<file path="src/rtl/piso_serializer.sv">
`default_nettype none
// ============================================================================
//  Module      : piso_serializer
//  Description : Parallel-in / serial-out shifter with a valid/ready load
//                handshake, selectable bit order and consumer shift enable.
//                A word is captured together with its shift direction.
//                It is then presented one bit at a time on sout, and each
//                bit advances only when en=1. A one-cycle done pulse
//                follows the final bit.
//  Ports       : clk        - clock, rising edge
//                rst        - synchronous active-high reset
//                din[N-1:0] - parallel word to serialize
//                load_valid - din/dir are presented for loading
//                load_ready - block can accept a word (IDLE)
//                dir        - 1 = MSB first, 0 = LSB first
//                en         - consumer takes the current bit
//                sout       - serial data bit
//                sout_valid - sout carries a word bit
//                done       - one-cycle pulse after the last bit is consumed
//  Revision    : 1.0 - initial release
// ============================================================================
module piso_serializer #(
    parameter int N = 4
) (
    input  logic         clk,
    input  logic         rst,
    input  logic [N-1:0] din,
    input  logic         load_valid,
    output logic         load_ready,
    input  logic         dir,
    input  logic         en,
    output logic         sout,
    output logic         sout_valid,
    output logic         done
);

    localparam int                 c_CNT_W = $clog2(N);
    localparam logic [c_CNT_W-1:0] c_LAST  = c_CNT_W'(N - 1);

    typedef enum logic [0:0] {
        S_IDLE  = 1'b0,
        S_SHIFT = 1'b1
    } state_t;

    state_t               state_q, state_d;
    logic [N-1:0]         shreg_q, shreg_d;
    logic [c_CNT_W-1:0]   cnt_q,   cnt_d;
    logic                 dir_q,   dir_d;
    logic                 done_q,  done_d;

    always_ff @(posedge clk) begin
        if (rst) begin
            state_q <= S_IDLE;
            shreg_q <= '0;
            cnt_q   <= '0;
            dir_q   <= 1'b0;
            done_q  <= 1'b0;
        end else begin
            state_q <= state_d;
            shreg_q <= shreg_d;
            cnt_q   <= cnt_d;
            dir_q   <= dir_d;
            done_q  <= done_d;
        end
    end

    always_comb begin
        state_d = state_q;
        shreg_d = shreg_q;
        cnt_d   = cnt_q;
        dir_d   = dir_q;
        done_d  = 1'b0;

        case (state_q)
            S_IDLE: begin
                // load_ready is high in IDLE, so load_valid alone accepts.
                if (load_valid) begin
                    shreg_d = din;
                    dir_d   = dir;
                    cnt_d   = '0;
                    state_d = S_SHIFT;
                end
            end
            S_SHIFT: begin
                if (en) begin
                    if (cnt_q == c_LAST) begin
                        // Last bit consumed: back to IDLE so a new word can
                        // be accepted during the done cycle.
                        state_d = S_IDLE;
                        shreg_d = '0;
                        cnt_d   = '0;
                        done_d  = 1'b1;
                    end else begin
                        // Shift toward the output end, zero fill.
                        shreg_d = dir_q ? {shreg_q[N-2:0], 1'b0}
                                        : {1'b0, shreg_q[N-1:1]};
                        cnt_d   = cnt_q + c_CNT_W'(1);
                    end
                end
            end
            default: state_d = S_IDLE;
        endcase
    end

    assign load_ready = (state_q == S_IDLE);
    assign sout_valid = (state_q == S_SHIFT);
    assign sout       = (state_q == S_SHIFT) ? (dir_q ? shreg_q[N-1] : shreg_q[0])
                                             : 1'b0;
    assign done       = done_q;

endmodule
`default_nettype wire

</file>
<file path="config.mk">
export PLATFORM = ihp-sg13g2
export DESIGN_NAME = piso_serializer
export DESIGN_NICKNAME = d
export VERILOG_FILES = /design/src/rtl/piso_serializer.sv
export SDC_FILE = /design/constraint.sdc
export NUM_CORES = 1
export LEC_CHECK = 0
export BUFFER_PORTS_ARGS = -buffer_cell sg13g2_buf_2
export CAP_MARGIN = 20
export CORE_AREA = 35 35 98 101
export DETAILED_ROUTE_END_ITERATION = 8
export DIE_AREA = 0 0 133 136
export SKIP_LAST_GASP = 1
export SYNTH_ARGS = -nofsm -noshare
export SYNTH_HDL_FRONTEND = slang
export SYNTH_SLANG_ARGS = --single-unit
</file>
<file path="constraint.sdc">
create_clock -name clk -period 0.9 [get_ports clk]
set_input_delay 0.18 -clock clk [delete_from_list [all_inputs] [get_ports clk]]
set_output_delay 0.18 -clock clk [all_outputs]
set_load 0.01 [all_outputs]
</file>
<file path="ihp-sg13g2_excerpts/config.mk">
# Excerpt of ihp-sg13g2/config.mk
# The design's config.mk overrides what is set with ?=.
export DONT_USE_CELLS += \
sg13g2_lgcp_1 \
sg13g2_sighold \
sg13g2_slgcp_1 \
sg13g2_dfrbp_2
export MIN_ROUTING_LAYER    ?= Metal2
export MAX_ROUTING_LAYER    ?= Metal5
</file>
<file path="ihp-sg13g2_excerpts/tech.lef">
# Excerpt of ihp-sg13g2/lef/sg13g2_tech.lef
LAYER Metal1
  TYPE ROUTING ;
  DIRECTION HORIZONTAL ;
  PITCH 0.42 ;
  WIDTH 0.16 ;
END Metal1
LAYER Metal2
  TYPE ROUTING ;
  DIRECTION VERTICAL ;
  PITCH 0.48 ;
  WIDTH 0.20 ;
END Metal2
LAYER Metal3
  TYPE ROUTING ;
  DIRECTION HORIZONTAL ;
  PITCH 0.42 ;
  WIDTH 0.20 ;
END Metal3
LAYER Metal4
  TYPE ROUTING ;
  DIRECTION VERTICAL ;
  PITCH 0.48 ;
  WIDTH 0.20 ;
END Metal4
LAYER Metal5
  TYPE ROUTING ;
  DIRECTION HORIZONTAL ;
  PITCH 0.42 ;
  WIDTH 0.20 ;
END Metal5
# Excerpt of ihp-sg13g2/lef/sg13g2_stdcell.lef
SITE CoreSite
  CLASS CORE ;
  SIZE 0.48 BY 3.78 ;
END CoreSite
</file>
<file path="ihp-sg13g2_excerpts/setRC.tcl">
# Excerpt of ihp-sg13g2/setRC.tcl
# kohm/um and pF/um, for estimates until the routed wires are extracted.
set_layer_rc -layer Metal2 -resistance 2.53519E-03 -capacitance 1.69121E-04
set_layer_rc -layer Metal3 -resistance 1.54329E-03 -capacitance 1.82832E-04
set_layer_rc -layer Metal4 -resistance 6.31424E-04 -capacitance 1.66454E-04
set_layer_rc -layer Metal5 -resistance 6.84051E-04 -capacitance 8.57431E-05
set_wire_rc -signal -resistance 2.07259E-03 -capacitance 1.73072E-04
set_wire_rc -clock -resistance 2.48603E-03 -capacitance 1.44812E-04
</file>
<file path="ihp-sg13g2_excerpts/cells.lib">
/* Parts of the Liberty data used for synthesis and timing (excerpt, values as in the source). It
   holds, for a selection of cell families, the type with the most total area after synthesis of the
   first run. Some cells of the worst setup path after layout of the first run are included. Some of
   that path's arcs have their delay table, with only the index points near the path's slews and
   loads. Where several tables fit an arc's edges, the slowest sets its delay; tables that set no
   delay on this path are left out. Further tables are examples, with their first few index points
   only. Everything else is left out. */
/* ihp-sg13g2/lib/sg13g2_stdcell_typ_1p20V_25C.lib */
library (sg13g2_stdcell_typ_1p20V_25C) {
  delay_model : table_lookup;
  capacitive_load_unit (1,pf);
  leakage_power_unit : "1pW";
  time_unit : "1ns";
  voltage_unit : "1V";
  nom_temperature : 25;
  nom_voltage : 1.2;
  operating_conditions (sg13g2_stdcell_typ_1p20V_25C) {
    process : 1;
    temperature : 25;
    voltage : 1.2;
  }
  power_lut_template (POWER_7x7ds1) {
    variable_1 : input_transition_time;
    variable_2 : total_output_net_capacitance;
  }
  lu_table_template (TIMING_DELAY_7x7ds1) {
    variable_1 : input_net_transition;
    variable_2 : total_output_net_capacitance;
  }
  power_lut_template (passive_POWER_7x1ds1) {
    variable_1 : input_transition_time;
  }
  cell (sg13g2_a21oi_1) {
    area : 9.072;
    pin (Y) {
      direction : "output";
      function : "!((A1*A2)+B1)";
      timing () {
        related_pin : "B1";
        timing_sense : negative_unate;
        timing_type : combinational;
        when : "(A1 * !A2)";
        cell_rise (TIMING_DELAY_7x7ds1) {
          index_1 ("0.0186, 0.0966");
          index_2 ("0.001, 0.0234");
          values ( \
            "0.0442518, 0.177882", \
            "0.0714742, 0.213119" \
          );
        }
      }
    }
    pin (A1) {
      direction : "input";
      capacitance : 0.00301392;
    }
    pin (A2) {
      direction : "input";
      capacitance : 0.00304949;
    }
    pin (B1) {
      direction : "input";
      capacitance : 0.00287829;
    }
  }
  cell (sg13g2_a221oi_1) {
    area : 14.5152;
    cell_leakage_power : 157.856;
    pin (Y) {
      direction : "output";
      function : "!((A1*A2)+(B1*B2)+C1)";
      internal_power () {
        related_pin : "C1";
        rise_power (POWER_7x7ds1) {
          index_1 ("0.0186, 0.0966");
          index_2 ("0.001, 0.0234, 0.039");
          values ( \
            "0.00379407, 0.00411218, 0.00411324", \
            "0.0036482, 0.00386888, 0.00390409" \
          );
        }
      }
    }
    pin (A1) {
      direction : "input";
      capacitance : 0.00296655;
    }
    pin (A2) {
      direction : "input";
      capacitance : 0.00300247;
    }
    pin (B1) {
      direction : "input";
      capacitance : 0.00292453;
    }
    pin (B2) {
      direction : "input";
      capacitance : 0.00302059;
    }
    pin (C1) {
      direction : "input";
      capacitance : 0.0028559;
    }
  }
  cell (sg13g2_buf_16) {
    area : 45.36;
    cell_leakage_power : 1385.39;
    pin (X) {
      direction : "output";
      function : "A";
    }
    pin (A) {
      direction : "input";
      capacitance : 0.0170499;
    }
  }
  cell (sg13g2_buf_2) {
    area : 9.072;
    pin (X) {
      direction : "output";
      function : "A";
      timing () {
        related_pin : "A";
        timing_sense : positive_unate;
        timing_type : combinational;
        cell_rise (TIMING_DELAY_7x7ds1) {
          index_1 ("0.0186, 0.0966");
          index_2 ("0.001, 0.0468, 0.078");
          values ( \
            "0.0560683, 0.126202, 0.169967", \
            "0.0935084, 0.164723, 0.20844" \
          );
        }
      }
    }
    pin (A) {
      direction : "input";
      capacitance : 0.00261926;
    }
  }
  cell (sg13g2_buf_8) {
    area : 23.5872;
    pin (X) {
      direction : "output";
      function : "A";
      timing () {
        related_pin : "A";
        timing_sense : positive_unate;
        timing_type : combinational;
        cell_rise (TIMING_DELAY_7x7ds1) {
          index_1 ("0.0186, 0.0966");
          index_2 ("0.001, 0.1872, 0.312");
          values ( \
            "0.0558704, 0.128711, 0.172578", \
            "0.0936785, 0.167695, 0.211413" \
          );
        }
      }
    }
    pin (A) {
      direction : "input";
      capacitance : 0.00856578;
    }
  }
  cell (sg13g2_dfrbpq_1) {
    area : 48.9888;
    cell_leakage_power : 510.516;
    pin (Q) {
      direction : "output";
      function : "IQ";
    }
    pin (CLK) {
      direction : "input";
      capacitance : 0.00276968;
      internal_power () {
        rise_power (passive_POWER_7x1ds1) {
          index_1 ("0.0186, 0.0966");
          values ( \
            "0.0110468, 0.0106605" \
          );
        }
      }
    }
    pin (D) {
      direction : "input";
      capacitance : 0.00141962;
    }
    pin (RESET_B) {
      direction : "input";
      capacitance : 0.00508666;
    }
    ff (IQ,IQN) {
      clear : "RESET_B'";
      clocked_on : "CLK";
      next_state : "D";
    }
  }
  cell (sg13g2_dfrbpq_2) {
    area : 50.8032;
    pin (Q) {
      direction : "output";
      function : "IQ";
      timing () {
        related_pin : "CLK";
        timing_sense : non_unate;
        timing_type : rising_edge;
        cell_rise (TIMING_DELAY_7x7ds1) {
          index_1 ("0.0186, 0.0966");
          index_2 ("0.001, 0.0468");
          values ( \
            "0.167479, 0.239245", \
            "0.205028, 0.276785" \
          );
        }
      }
    }
    pin (CLK) {
      direction : "input";
      capacitance : 0.00277906;
    }
    pin (D) {
      direction : "input";
      capacitance : 0.00142328;
    }
    pin (RESET_B) {
      direction : "input";
      capacitance : 0.00513072;
    }
    ff (IQ,IQN) {
      clear : "RESET_B'";
      clocked_on : "CLK";
      next_state : "D";
    }
  }
  cell (sg13g2_inv_1) {
    area : 5.4432;
    pin (Y) {
      direction : "output";
      function : "!(A)";
      timing () {
        related_pin : "A";
        timing_sense : negative_unate;
        timing_type : combinational;
        cell_fall (TIMING_DELAY_7x7ds1) {
          index_1 ("0.0186, 0.0966");
          index_2 ("0.001, 0.0234");
          values ( \
            "0.0198838, 0.0721482", \
            "0.0396842, 0.11785" \
          );
        }
      }
    }
    pin (A) {
      direction : "input";
      capacitance : 0.00286745;
    }
  }
  cell (sg13g2_nand3_1) {
    area : 9.072;
    cell_leakage_power : 87.1848;
    pin (Y) {
      direction : "output";
      function : "!(A*B*C)";
    }
    pin (A) {
      direction : "input";
      capacitance : 0.00287977;
    }
    pin (B) {
      direction : "input";
      capacitance : 0.00300949;
    }
    pin (C) {
      direction : "input";
      capacitance : 0.00297917;
    }
  }
}
</file>
# Word-level counts from Yosys, hierarchy flattened
# Cells that the tools add are included.
# word_totals
output_inout_bits	4
word_cells	30
register_bits	9
input_bits	9
# op_classes
n_mux	16
addsub	1
n_eq_ne	3
bitwise_logic	2
n_reduce_logical	3
# op_table
cell	count
$mux W4	4
$pmux W4 S2	1
$mux W1	6
$mux W2	3
$ne A2 B2 Y1 const B	2
$pmux W2 S2	1
$reduce_and A2 Y1	2
$reduce_or A3 Y1	1
$add A2 B1 Y2 const B	1
$eq A2 B2 Y1 const B	1
$not A1 Y1	2
$pmux W1 S2	1

# Longest topological paths before layout
# Gate-level depths: netlist of the first run.
# logic_depth
ltp_word	4
mapped_depth	4
ltp_nobuf	3

# Worst setup path after synthesis of the first run
# OpenSTA, ideal clock, no wires.
# synth_timing
kind	register -> register
from	register state_q, in the netlist sout_valid
to	register shreg_q[2]
stages_incl_launch_ff	5
slack_ns	0.054
setup_time_ns	0.138
n_path_buf	1
t_arrival_ns	0.708
synth_period_minus_slack_ns	0.846
required_ns	0.762
path_cell_list	dfrbpq_1 > buf_16 > nand2b_2 > and2_2 > a221oi_1
# synth_between
elab_chain_cells	3
elab_cells_between_ends	5
classes_between	2 x eq/ne; 1 x mux; 1 x bitwise; 1 x reduce/logical
# synth_rtl
item	line_no	rtl
start: declaration	45	state_t state_q, state_d;
start signal: assignment	59	state_q <= state_d;
$not A1 Y1	-	
$ne A2 B2 Y1 (no source line)	-	
$reduce_and A2 Y1 (no source line)	-	
end signal: assignment	60	shreg_q <= shreg_d;
end: declaration	46	logic [N-1:0] shreg_q, shreg_d;
# Parallel ways exist; a longest one is shown, timed or not.
# A chain may end at the register's enable or synchronous reset.

# Final worst setup path of the first run
# layout_timing
from	register state_q, in the netlist sout_valid
to	output port sout
# layout_between
elab_chain_cells	1
# layout_rtl
item	line_no	rtl
$mux W1	107	assign sout = (state_q == S_SHIFT) ? (dir_q ? shreg_q[N-1] : shreg_q[0])
end: declaration	32	output logic sout,
# Every way passes these cells.

# Use of the excerpt's cells after synthesis of the first run
# synth_cells_by_type
cell_type	count	total_area_um2
dfrbpq_1	9	440.9
a221oi_1	4	58.1
buf_16	1	45.4
nand3_1	5	45.4
inv_1	7	38.1
a21oi_1	3	27.2
other types (13)	23	241.3
all cells	52	896.3

# Cell delays on the worst setup path of the routed design of the first run
# Extracted parasitics: loads include the wires, and delays are computed at the effective capacitance, not at the whole load.
# layout_launch
kind	register -> output
launch_clock_arrival_ns	0.1674
# layout_arcs
cell_type	arc	edge_in_out	input_wire_delay_ns	input_slew_ns	output_load_pF	cell_delay_ns	t_out_ns
dfrbpq_2	CLK to Q	rise to rise	0.0000	0.0642	0.0212	0.2209	0.3884
buf_8	A to X	rise to rise	0.0002	0.0550	0.0219	0.0817	0.4702
inv_1	A to Y	rise to fall	0.0003	0.0256	0.0066	0.0352	0.5057
a21oi_1	B1 to Y	fall to rise	0.0000	0.0269	0.0031	0.0599	0.5656
buf_2	A to X	rise to rise	0.0000	0.0536	0.0156	0.0953	0.6609
# layout_capture
t_arrival_ns	0.6612
required_ns	0.7200
slack_ns	0.0588

==> results.rst, run 1 <==
.. list-table::
   :header-rows: 1

   * - Metric
     - Value
   * - Areal power density over the cells
     - about 740 nW/um^2
   * - Worst slew margin relative to its limit
     - 93.8%
   * - Hold Slack
     - about 120 ps
   * - Iteration-0 DRC Markers
     - 7
   * - Hold_buf cts
     - 0
   * - Xor and xnor area share after synthesis
     - 0%
   * - CTS buffer count
     - 3
   * - Tmin final
     - 841 ps
   * - Top-count cell post-synth
     - dfrbpq_1
   * - Final Hold Fails
     - 0
   * - Net Sw Frac
     - 18.2%
   * - Clock network power share
     - 19.3%
   * - Number of max-capacitance violations reported
     - 0
   * - Worst-case clock buffer depth
     - 2
   * - Proportion of synthesized area in mux cells
     - around 6.3%
   * - Number of cells in the design after placement
     - 74
   * - Overall power consumption
     - 0.844 mW
   * - Proportion of layout cells with a drive suffix above 1
     - 27.4%
   * - Critical path, cell by cell
     - buf_8 -> inv_1 -> a21oi_1 -> buf_2
   * - Share of total power in combinational logic
     - a little under an eighth
   * - Hpwl dp
     - 1.46 mm
   * - Cell taking the most area after synthesis
     - dfrbpq_1
   * - Maximum resistive drop on vdd
     - 5490 uV
   * - Net Switching
     - 0.154 mW
   * - Count of distinct cell types in the synthesized netlist
     - 19
   * - Max H-tree Level
     - 1
   * - Metal4 Wirelength
     - between 20 and 25 um
   * - Area Overhead vs Synth
     - 26.9%
   * - Overall die area
     - 18100 um^2
   * - Highest metal layer used by the detailed router
     - Metal4
   * - Clock tree from TritonCTS
     - built
   * - Final Wtd Congestion
     - 0.468
   * - # clock sinks
     - 9
   * - Final count of pins violating max slew
     - 0
   * - Critical Path End Type
     - output port
   * - Post-layout instance count excluding filler cells
     - 84
   * - Count of buffers inserted at the top-level ports
     - 12
   * - Vias/cell
     - between 5 and 6
   * - Core region area
     - 3800 um^2
   * - Synthesized area divided by synthesized cell count
     - 17.2 um^2
   * - Pin count of the biggest net entering global routing
     - 9
   * - Maximum fanout count along the critical path
     - 5
   * - TritonRoute pass-1 iters
     - 4
   * - Status
     - completed
   * - Sequential cell fraction of total power
     - between 60% and 70%
   * - Count of inserted antenna diode cells
     - 0
   * - Netlist Area Pre-Place
     - about 900 um^2
   * - Total grt overflow
     - 0
   * - Pleak
     - 170 nW
   * - Fraction of the mapped netlist area in compound gates
     - 13.6%
   * - Metal3 wirelength from detailed routing
     - around 940 um
   * - Wire length after detailed routing
     - approximately 1.9 mm
   * - Vias after detailed routing
     - 433
   * - Final layout net count
     - 94
   * - Vias in the first global route
     - approximately 450
   * - Max-fanout violation count
     - 0
   * - Root buffer cell
     - buf_2
   * - Max Clk Rate
     - between 1000 and 1500 MHz
   * - Global-route wire length before repair
     - 2.73 mm
   * - Setup-failing EPs final
     - 0
   * - Total global-route track usage
     - 1.47%
   * - Drt drc
     - 0
   * - Number of primary I/O pins
     - 13
   * - Final setup slack of the worst path
     - approximately 59 ps
   * - Simple-gate share of the synthesized area
     - between 20% and 30%
   * - Worst Path Required
     - 720 ps
   * - Register area share after synthesis
     - 49.2%
   * - Type of origin of the critical path
     - flop
   * - Total internal power
     - around 0.69 mW
   * - Tap cell count
     - 0
   * - Metal2 wire length
     - 923 um
   * - Starting density of the core
     - 23.6%
   * - Path type of the worst min-delay path
     - input port to flop
   * - Number of antenna violations at the first check in global routing
     - 0
   * - Horizontal die dimension
     - 133 um
   * - Longest individual stage delay on the worst path
     - around 220 ps
   * - Critical path data arrival time
     - 660 ps
   * - Largest family of logic cells by synthesized area
     - simple AND/OR/NAND/NOR gates
   * - Yosys warning count
     - 1
   * - Wirelength per Cell
     - 22.5 um
   * - Worst Clk Skew
     - roughly 12 ps
   * - Setup tns final
     - 0 ps
   * - FF+latch count, synth
     - 9
   * - Placement Setup Slack
     - 86.5 ps
   * - Top cells by instance count after synthesis
     - dfrbpq_1, inv_1, nand3_1, a221oi_1, o21ai_1
   * - Chip Height
     - 136 um
   * - Final period util
     - 93.5%
   * - Gate Count Post-Synth
     - 52
   * - Actual transition at the worst max-transition pin
     - 157 ps
   * - Clock latency reported for the late side of the worst-skew pair
     - 170 ps
   * - Number of cell rows
     - 16
   * - Worst setup path class
     - flop to output port
   * - Clock transition at the register clock pins on the worst setup and hold paths after CTS
     - 60 ps
   * - Slowest library cell on the worst path
     - dfrbpq_2
   * - Ranking of synthesized cells by area
     - dfrbpq_1, a221oi_1, buf_16, nand3_1, inv_1
   * - Share of the synthesized area in the top cell type
     - 49.2%
   * - Ys flop type
     - dfrbpq_1
   * - Remaining number of nets flagged by the antenna check after routing
     - 0
[worst max-delay path: cells and delay by family, from the launching register on]
family	cells	cell delay [ps]
AO/OA/AOI/OAI	1	60
buffers and inverters	3	220
flip-flops	1	220
[per-stage QoR]
step | area, um^2 | utilization [%]
after detailed placement | 1040 | 27.4
final | 1140 | 29.9
after floorplan | 954 | -
after global placement | 1040 | 27.4
after CTS | 1080 | 28.5
after global routing | 1140 | 29.9
[cell type report]
| type | count | area [um^2] |
|---|---|---|
| clock buffer | 3 | 27.2 |
| clock inverter | 1 | 5.44 |
| fill | 265 | 2670 |
| inverter | 7 | 38.1 |
| multi-input combinational | 34 | 365 |
| sequential | 9 | 445 |
| tie | 9 | 65.3 |
| timing repair buffer | 21 | 192 |
[metal layers]
metal	global-route usage (%)	vias to the layer above
Metal5	0	-
Metal4	0	0
Metal3	2.95	6
Metal2	2.92	180
Metal1	-	247
[cell usage in the layout (no fill, tap or decap), drive strengths merged, types with 2 or more instances in the layout]
master	count
buf	24
inv	8
mux2	3
nand2	4
a21oi	3
o21ai	4
tiehi	9
nand3	5
nand4	3
a221oi	4
nor3	2
dfrbpq	9
nor2	2
[path summary, 6_finish.rpt]
| path | startpoint | to | slack [ps] | cells past startpoint |
|---|---|---|---|---|
| setup / recovery | sout_valid$_SDFF_PP0_ | sout | 60 | 4 |
| hold / removal | rst | dir_q$_SDFFE_PP0P_ | 120 | 2 |
| setup reg to reg | sout_valid$_SDFF_PP0_ | shreg_q[0]$_SDFFE_PP0P_ | 70 | 3 |
| hold reg to reg | shreg_q[3]$_SDFFE_PP0P_ | shreg_q[3]$_SDFFE_PP0P_ | 330 | 2 |
[power by group through the flow]
stage          Sequential (mW)  Clock [mW]  Combinational (mW)
2_1_floorplan            0.586           0              0.0634
3_3_place_gp             0.588           0              0.0863
3_5_place_dp             0.588           0              0.0862
4_1_cts                  0.581       0.163              0.0887
5_1_grt                  0.581       0.189               0.110
6_report                 0.581       0.163               0.101
[sequential cells by signal (all words and copies together) (netlist names)]
| register | cells |
|---|---|
| done | 1 |
| dir_q | 1 |
| cnt_q | 2 |
| shreg_q | 4 |
| sout_valid | 1 |
[kinds of logic (layout without fill, tap and decap cells)]
kind of cell,count (synthesis),count (layout)
buffers and inverters,8,32
AOI/OAI and AO/OA,11,11
muxes,3,3
and+or+nand+nor,20,20
other,1,9
DFF,9,9
[timing repair]
action,CTS,global route
pin swaps,0,1
setup buffers,0,6
cloned,0,0
endpoints found under the setup margin,2,1
gates resized for setup,3,2
(Power assumes the default switching activity.)
==> run 2: changes to the inputs <==
Clock period 0.9 ns to 0.8 ns, I/O delays scaled along.
==> run 2 against run 1 <==
Effect of this change: critical endpoint is now dir_q$_SDFFE_PP0P_; design area grew 9.2%; cell count increased by 8.3%; worst hold slack improved by 34 ps; the run now ends with negative setup slack unresolved; global-route usage rose by 0.15 points; combinational power up 38%; sequential share of layout area fell by 3.3 points.
==> results.rst, run 2 (synthesized netlist as in run 1, its figures left out) <==
.. list-table::
   :header-rows: 1

   * - Metric
     - Value
   * - Status
     - complete, but fails checks
   * - Violations in the final reports
     - negative setup slack
   * - Wirelength per Cell
     - 22.5 um (about the same)
   * - Clock transition at the register clock pins on the worst setup and hold paths after CTS
     - 60 ps (about the same)
   * - Tap cell count
     - 0 (unchanged)
   * - Sequential standard cell area
     - 445 um^2 (unchanged)
   * - Final layout net count
     - 101 (+7.4%)
   * - Drt drc
     - 0 (unchanged)
   * - Final Hold Fails
     - 0 (unchanged)
   * - Worst slew margin relative to its limit
     - 93.5% (-0.22 points)
   * - Type of origin of the critical path
     - flop
   * - Clock tree from TritonCTS
     - built
   * - Wire length after detailed routing
     - 2.05 mm (+8.4%)
   * - TritonRoute pass-1 iters
     - 4 (unchanged)
   * - Max reg flops
     - 4 (unchanged)
   * - Vias in the first global route
     - 467 (+4.9%)
   * - Number of cell rows
     - 16 (unchanged)
   * - Chip Height
     - 136 um (unchanged)
   * - Worst setup path class
     - flop to flop
   * - Worst-case clock buffer depth
     - 2 (unchanged)
   * - Critical path origin
     - sout_valid$_SDFF_PP0_
   * - Setup slack of the worst register-to-register path
     - -5 ps (-70 ps)
   * - Vias/cell
     - 5.21 (+1.0%)
   * - Hold Slack
     - 156 ps (+33.6 ps)
   * - Maximum fanout count along the critical path
     - 5 (unchanged)
   * - Total grt overflow
     - 0 (unchanged)
   * - Worst r2r path cells
     - 4 (+1)
   * - Max H-tree Level
     - 1 (unchanged)
   * - Worst Path Required
     - 840 ps (+120 ps)
   * - Hold_buf cts
     - 0 (unchanged)
   * - Root buffer cell
     - buf_2
   * - Tmin final
     - 805 ps
   * - Final Wtd Congestion
     - 0.480 (+2.6%)
   * - Fill count
     - 257 (-3.0%)
   * - Count of buffers inserted at the top-level ports
     - 12 (unchanged)
   * - Final setup slack of the worst path
     - -4.72 ps (-63.6 ps)
   * - Pin count of the biggest net entering global routing
     - 7 (-2)
   * - Area of the multi-input gates
     - 374 um^2 (+2.5%)
   * - Actual transition at the worst max-transition pin
     - 162 ps (+5.47 ps)
   * - Horizontal die dimension
     - 133 um (unchanged)
   * - Clock latency reported for the late side of the worst-skew pair
     - 160 ps (about the same)
   * - Iteration-0 DRC Markers
     - 15 (+8)
   * - Total internal power
     - 0.795 mW (+15%)
   * - Worst r2r src
     - sout_valid$_SDFF_PP0_
   * - Sequential cell fraction of total power
     - 67.3% (-1.5 points)
   * - Max-fanout violation count
     - 0 (unchanged)
   * - Remaining number of nets flagged by the antenna check after routing
     - 0 (unchanged)
   * - Clock network power share
     - 18.4% (-0.9 points)
   * - CTS buffer count
     - 3 (unchanged)
   * - Net Sw Frac
     - 18.2% (-0.041 points)
   * - Critical Path End Type
     - flop
   * - Placement Setup Slack
     - 1.89 ps (-84.6 ps)
   * - Setup-failing EPs final
     - 1 (+1)
   * - Starting density of the core
     - 23.6% (unchanged)
   * - Final count of pins violating max slew
     - 0 (unchanged)
   * - Largest registers ranked by flip-flop count
     - shreg_q: 4 flops, cnt_q: 2 flops
   * - Commonest non-fill, non-tap cell in the layout
     - buf_2
   * - Reg-to-reg critical path endpoint
     - dir_q$_SDFFE_PP0P_
   * - Final period util
     - 101%
   * - Vias after detailed routing
     - 474 (+9.5%)
   * - Overall power consumption
     - 0.972 mW (+15%)
   * - Hpwl dp
     - 1.58 mm (+8.2%)
   * - Number of primary I/O pins
     - 13 (unchanged)
   * - Number of max-capacitance violations reported
     - 0 (unchanged)
   * - Min-delay src
     - rst
   * - Worst Clk Skew
     - 2.60 ps (-9.13 ps)
   * - Share of total power in combinational logic
     - 14.4% (+2.4 points)
   * - Critical path data arrival time
     - 840 ps (+180 ps)
   * - Proportion of layout cells with a drive suffix above 1
     - 35.2% (+7.8 points)
   * - Max Clk Rate
     - 1240 MHz
   * - Areal power density over the cells
     - 782 nW/um^2 (+5.4%)
   * - Global-route wire length before repair
     - 3.05 mm (+12%)
   * - Top reg by flops
     - shreg_q
   * - Count of inserted antenna diode cells
     - 0 (unchanged)
   * - Core region area
     - 3800 um^2 (unchanged)
   * - Number of antenna violations at the first check in global routing
     - 0 (unchanged)
   * - Leading cell types in the layout, fill and taps excluded
     - buf_2, tiehi, buf_1
   * - Pleak
     - 165 nW (-2.7%)
   * - Total global-route track usage
     - 1.62% (+0.15 points)
   * - # clock sinks
     - 9 (unchanged)
   * - Unrepaired setup endpoints after global routing
     - yes
   * - Area Overhead vs Synth
     - 38.7%
   * - Setup tns final
     - -4.72 ps (-4.72 ps)
   * - Path type of the worst min-delay path
     - input port to flop
   * - Net Switching
     - 0.177 mW (+15%)
   * - Capture point of the worst path
     - dir_q$_SDFFE_PP0P_
   * - Maximum resistive drop on vdd
     - 2740 uV (-50%)
   * - Overall die area
     - 18100 um^2 (unchanged)
[run 2: cell count changes in the layout (fill, tap and decap cells not counted)]
cell     before  now
buf_8         1    3
buf_1         7    9
a21oi_1       3    2
inv_4         0    1
a21oi_2       0    1
nand2_2       1    2
buf_2        16   19
nand2_1       3    2
inv_2         0    1
inv_1         8    6
[run 2: how the worst min path moves through the flow]
stage,end,slack [ps],cells past startpoint
after global routing,shreg_q[1]$_SDFFE_PP0P_,150,2
final,dir_q$_SDFFE_PP0P_,160,2
after CTS,dir_q$_SDFFE_PP0P_,150,2
after detailed placement,shreg_q[2]$_SDFFE_PP0P_,310,2
after global placement,shreg_q[3]$_SDFFE_PP0P_,310,2
after floorplan,cnt_q[0]$_SDFFE_PP0P_,210,1
[run 2: cell type report]
| class | instances | share of cell area, % |
|---|---|---|
| multi-input cells | 34 | 30.1 |
| clock buffers | 3 | 2.19 |
| repair buffers | 28 | 22.6 |
| tie cells | 9 | 5.26 |
| flip-flops and latches | 9 | 35.8 |
| inverters | 7 | 3.65 |
| clock inverters | 1 | 0.438 |
[run 2: per-layer routing]
layer	GRT usage, %	up-vias	routed length (um)
Metal1	-	263	-
Metal2	3.70	203	1000
Metal3	2.87	8	1000
Metal4	0	0	44
Metal5	0	-	0
[run 2: timing repair]
action | 4_1_cts | 5_1_grt
hold endpoints to repair | 0 | 0
gates resized for setup | 9 | 4
setup buffers | 6 | 3
endpoints found under the setup margin | 4 | 7
pin swaps | 2 | 4
[run 2: power by group through the flow]
stage	Clock [mW]	Combinational, mW	Sequential (mW)
detailed placement	0	0.105	0.661
floorplan	0	0.0714	0.660
finish	0.178	0.139	0.654
global placement	0	0.105	0.660
global route	0.201	0.154	0.653
CTS	0.185	0.129	0.653
[run 2: per-stage QoR]
stage                     util [%]  std cells  area, um^2
after floorplan                  -         60         956
after global placement        28.2         78        1070
after detailed placement      28.2         78        1070
after CTS                     31.6         88        1200
after global routing          32.7         91        1240
final                         32.7         91        1240
[run 2: worst max-delay path: stages (launching register included)]
cell and delay (ps):
dfrbpq_2 210, nand2b_2 150, buf_1 90, mux2_2 140, nor2b_1 90
==> run 3: changes to the inputs <==
Settings changed: PLACE_DENSITY set to 0.49.
==> run 3 against run 2 <==
Effect of this change: the run now ends clean; first-iteration DRC count decreased by 67%; worst hold slack improved by 7.4 ps; die area unchanged; clock skew decreased by 1.9 ps; sequential share of layout area decreased by 1.0 points; non-clock buffer count unchanged; utilization increased by 0.95 points; global-route usage about the same; highest routed layer unchanged.
==> results.rst, run 3 (synthesized netlist as in run 1, its figures left out) <==
.. list-table::
   :header-rows: 1

   * - Metric
     - Value
   * - Placement Setup Slack
     - 15.7 ps (+13.8 ps)
   * - Final Hold Fails
     - 0 (unchanged)
   * - Type of origin of the critical path
     - flop
   * - Iteration-0 DRC Markers
     - 5 (-10)
   * - Hpwl dp
     - 1.61 mm (+1.4%)
   * - Setup slack of the worst register-to-register path
     - 10 ps (+20 ps)
   * - Post-DP Area
     - 1090 um^2 (+1.0%)
   * - Final Wtd Congestion
     - 0.459 (-4.3%)
   * - Fill count
     - 267 (+3.9%)
   * - Actual transition at the worst max-transition pin
     - 129 ps (-33.1 ps)
   * - Maximum resistive drop on vdd
     - 2550 uV (-7.0%)
   * - Total global-route track usage
     - 1.59% (-0.028 points)
   * - Path type of the worst min-delay path
     - input port to flop
   * - TritonRoute pass-1 iters
     - 3 (-1)
   * - Total internal power
     - 0.804 mW (+1.2%)
   * - Net Switching
     - 0.183 mW (+3.4%)
   * - Overall power consumption
     - 0.987 mW (+1.6%)
   * - Tmin final
     - 788 ps (-16.5 ps)
   * - Worst-case clock buffer depth
     - 2 (unchanged)
   * - Critical Path End Type
     - flop
   * - Hold_buf cts
     - 0 (unchanged)
   * - Worst Clk Skew
     - 0.736 ps (-1.87 ps)
   * - Max H-tree Level
     - 1 (unchanged)
   * - Horizontal die dimension
     - 133 um (unchanged)
   * - Maximum fanout count along the critical path
     - 6 (+1)
   * - Clock transition at the register clock pins on the worst setup and hold paths after CTS
     - 60 ps (about the same)
   * - Setup-failing EPs final
     - 0 (-1)
   * - Vias/cell
     - 5.09 (-2.3%)
   * - Final layout net count
     - 101 (unchanged)
   * - Leading cell types in the layout, fill and taps excluded
     - buf_2, tiehi, dfrbpq_1, buf_1, inv_1
   * - Number of primary I/O pins
     - 13 (unchanged)
   * - Pin count of the biggest net entering global routing
     - 8 (+1)
   * - Critical path data arrival time
     - 810 ps (-30 ps)
   * - Critical path origin
     - sout_valid$_SDFF_PP0_
   * - Drt drc
     - 0 (unchanged)
   * - Total grt overflow
     - 0 (unchanged)
   * - Metal3 wirelength from detailed routing
     - 1.06 mm (+5.9%)
   * - Number of cell rows
     - 16 (unchanged)
   * - Util after Layout
     - 33.6% (+0.95 points)
   * - Root buffer cell
     - buf_2
   * - Wire length after detailed routing
     - 2.05 mm (+0.24%)
   * - Largest registers ranked by flip-flop count
     - shreg_q: 4 flops, cnt_q: 2 flops
   * - Metal2 wire length
     - 982 um (-1.8%)
   * - Number of cells in the design after placement
     - 80 (+2.6%)
   * - Net Sw Frac
     - 18.5% (+0.32 points)
   * - Worst slew margin relative to its limit
     - 94.9% (+1.3 points)
   * - Starting density of the core
     - 23.6% (unchanged)
   * - Global-route wire length before repair
     - 2.96 mm (-2.8%)
   * - Post-layout instance count excluding filler cells
     - 91 (unchanged)
   * - Max reg flops
     - 4 (unchanged)
   * - Highest metal layer used by the detailed router
     - Metal4
   * - Vias after detailed routing
     - 463 (-2.3%)
   * - Max-fanout violation count
     - 0 (unchanged)
   * - Core region area
     - 3800 um^2 (unchanged)
   * - Max Clk Rate
     - 1270 MHz (+2.1%)
   * - Metal4 Wirelength
     - 7 um (-84%)
   * - Proportion of layout cells with a drive suffix above 1
     - 38.5% (+3.3 points)
   * - Worst r2r src
     - sout_valid$_SDFF_PP0_
   * - Vias in the first global route
     - 465 (-0.43%)
   * - Setup tns final
     - 0 ps (+4.72 ps)
   * - # clock sinks
     - 9 (unchanged)
   * - Overall die area
     - 18100 um^2 (unchanged)
   * - Worst Path Required
     - 820 ps (-20 ps)
   * - Final setup slack of the worst path
     - 11.8 ps (+16.5 ps)
   * - Clock latency reported for the late side of the worst-skew pair
     - 160 ps (about the same)
   * - Cell area after layout
     - 1280 um^2 (+2.9%)
   * - Tap cell count
     - 0 (unchanged)
   * - Count of buffers inserted at the top-level ports
     - 12 (unchanged)
   * - Wirelength per Cell
     - 22.5 um (+0.24%)
   * - Area Overhead vs Synth
     - 42.7%
   * - Pleak
     - 162 nW (-2.0%)
   * - Share of total power in combinational logic
     - 15.2% (+0.8 points)
   * - Hold Slack
     - 163 ps (+7.38 ps)
   * - Unrepaired setup endpoints after global routing
     - yes
   * - Top reg by flops
     - shreg_q
   * - Final count of pins violating max slew
     - 0 (unchanged)
   * - Count of inserted antenna diode cells
     - 0 (unchanged)
   * - Worst r2r path cells
     - 3 (-1)
   * - CTS buffer count
     - 3 (unchanged)
   * - Chip Height
     - 136 um (unchanged)
   * - Reg-to-reg critical path endpoint
     - shreg_q[0]$_SDFFE_PP0P_
   * - Clock tree from TritonCTS
     - built
   * - Commonest non-fill, non-tap cell in the layout
     - buf_2
   * - Sequential cell fraction of total power
     - 66.2% (-1.1 points)
   * - Final period util
     - 98.5% (-2.1 points)
   * - Worst setup path class
     - flop to flop
   * - Capture point of the worst path
     - shreg_q[0]$_SDFFE_PP0P_
   * - Number of antenna violations at the first check in global routing
     - 0 (unchanged)
   * - Remaining number of nets flagged by the antenna check after routing
     - 0 (unchanged)
   * - Status
     - completed
   * - Clock network power share
     - 18.6% (+0.2 points)
   * - Number of max-capacitance violations reported
     - 0 (unchanged)
   * - Areal power density over the cells
     - 772 nW/um^2 (-1.3%)
-- run 3: changes by cell type in the layout (fill, tap and decap cells not counted) --
cell     previous run  this run
nand2_2             2         3
buf_8               3         5
nand2_1             2         1
buf_1               9         7
-- run 3: critical path: stages (launching register included) --
cell and delay (ps):
dfrbpq_2 200, nand2b_2 150, and2_2 130, a221oi_1 160
-- run 3: how the worst min path moves through the flow --
stage,cells after the start,start,end,slack [ps]
2_1_floorplan,1,rst,cnt_q[0]$_SDFFE_PP0P_,210
3_3_place_gp,2,cnt_q[1]$_SDFFE_PP0P_,cnt_q[1]$_SDFFE_PP0P_,310
3_5_place_dp,2,shreg_q[2]$_SDFFE_PP0P_,shreg_q[2]$_SDFFE_PP0P_,310
4_1_cts,2,rst,shreg_q[2]$_SDFFE_PP0P_,160
5_1_grt,2,rst,shreg_q[2]$_SDFFE_PP0P_,160
6_report,2,rst,cnt_q[1]$_SDFFE_PP0P_,160
-- run 3: power groups by stage --
stage / combinational, mW / sequential (mW) / clock [mW]
2_1_floorplan: 0.0714 / 0.660 / 0
3_3_place_gp: 0.108 / 0.660 / 0
3_5_place_dp: 0.107 / 0.661 / 0
4_1_cts: 0.128 / 0.651 / 0.194
5_1_grt: 0.164 / 0.653 / 0.215
6_report: 0.150 / 0.654 / 0.183
-- run 3: final cells by class --
type                            instances  area, um^2  share of cell area, %
Clock buffer                            3        27.2                   2.13
Clock inverter                          1        5.44                  0.426
Inverter                                7        45.4                   3.55
Multi-Input combinational cell         34         377                   29.5
Sequential cell                         9         445                   34.8
Tie cell                                9        65.3                   5.11
Timing Repair Buffer                   28         314                   24.5
-- run 3: timing repair --
| action | in CTS | in global routing |
|---|---|---|
| pin swaps | 0 | 5 |
| setup endpoints to repair | 4 | 8 |
| gates resized for setup | 6 | 14 |
| setup buffers | 2 | 5 |
-- run 3: layer usage --
layer   vias to the layer above  GRT usage, %
Metal1                      262             -
Metal2                      199          3.22
Metal3                        2          3.15
Metal4                        0             0
Metal5                        -             0
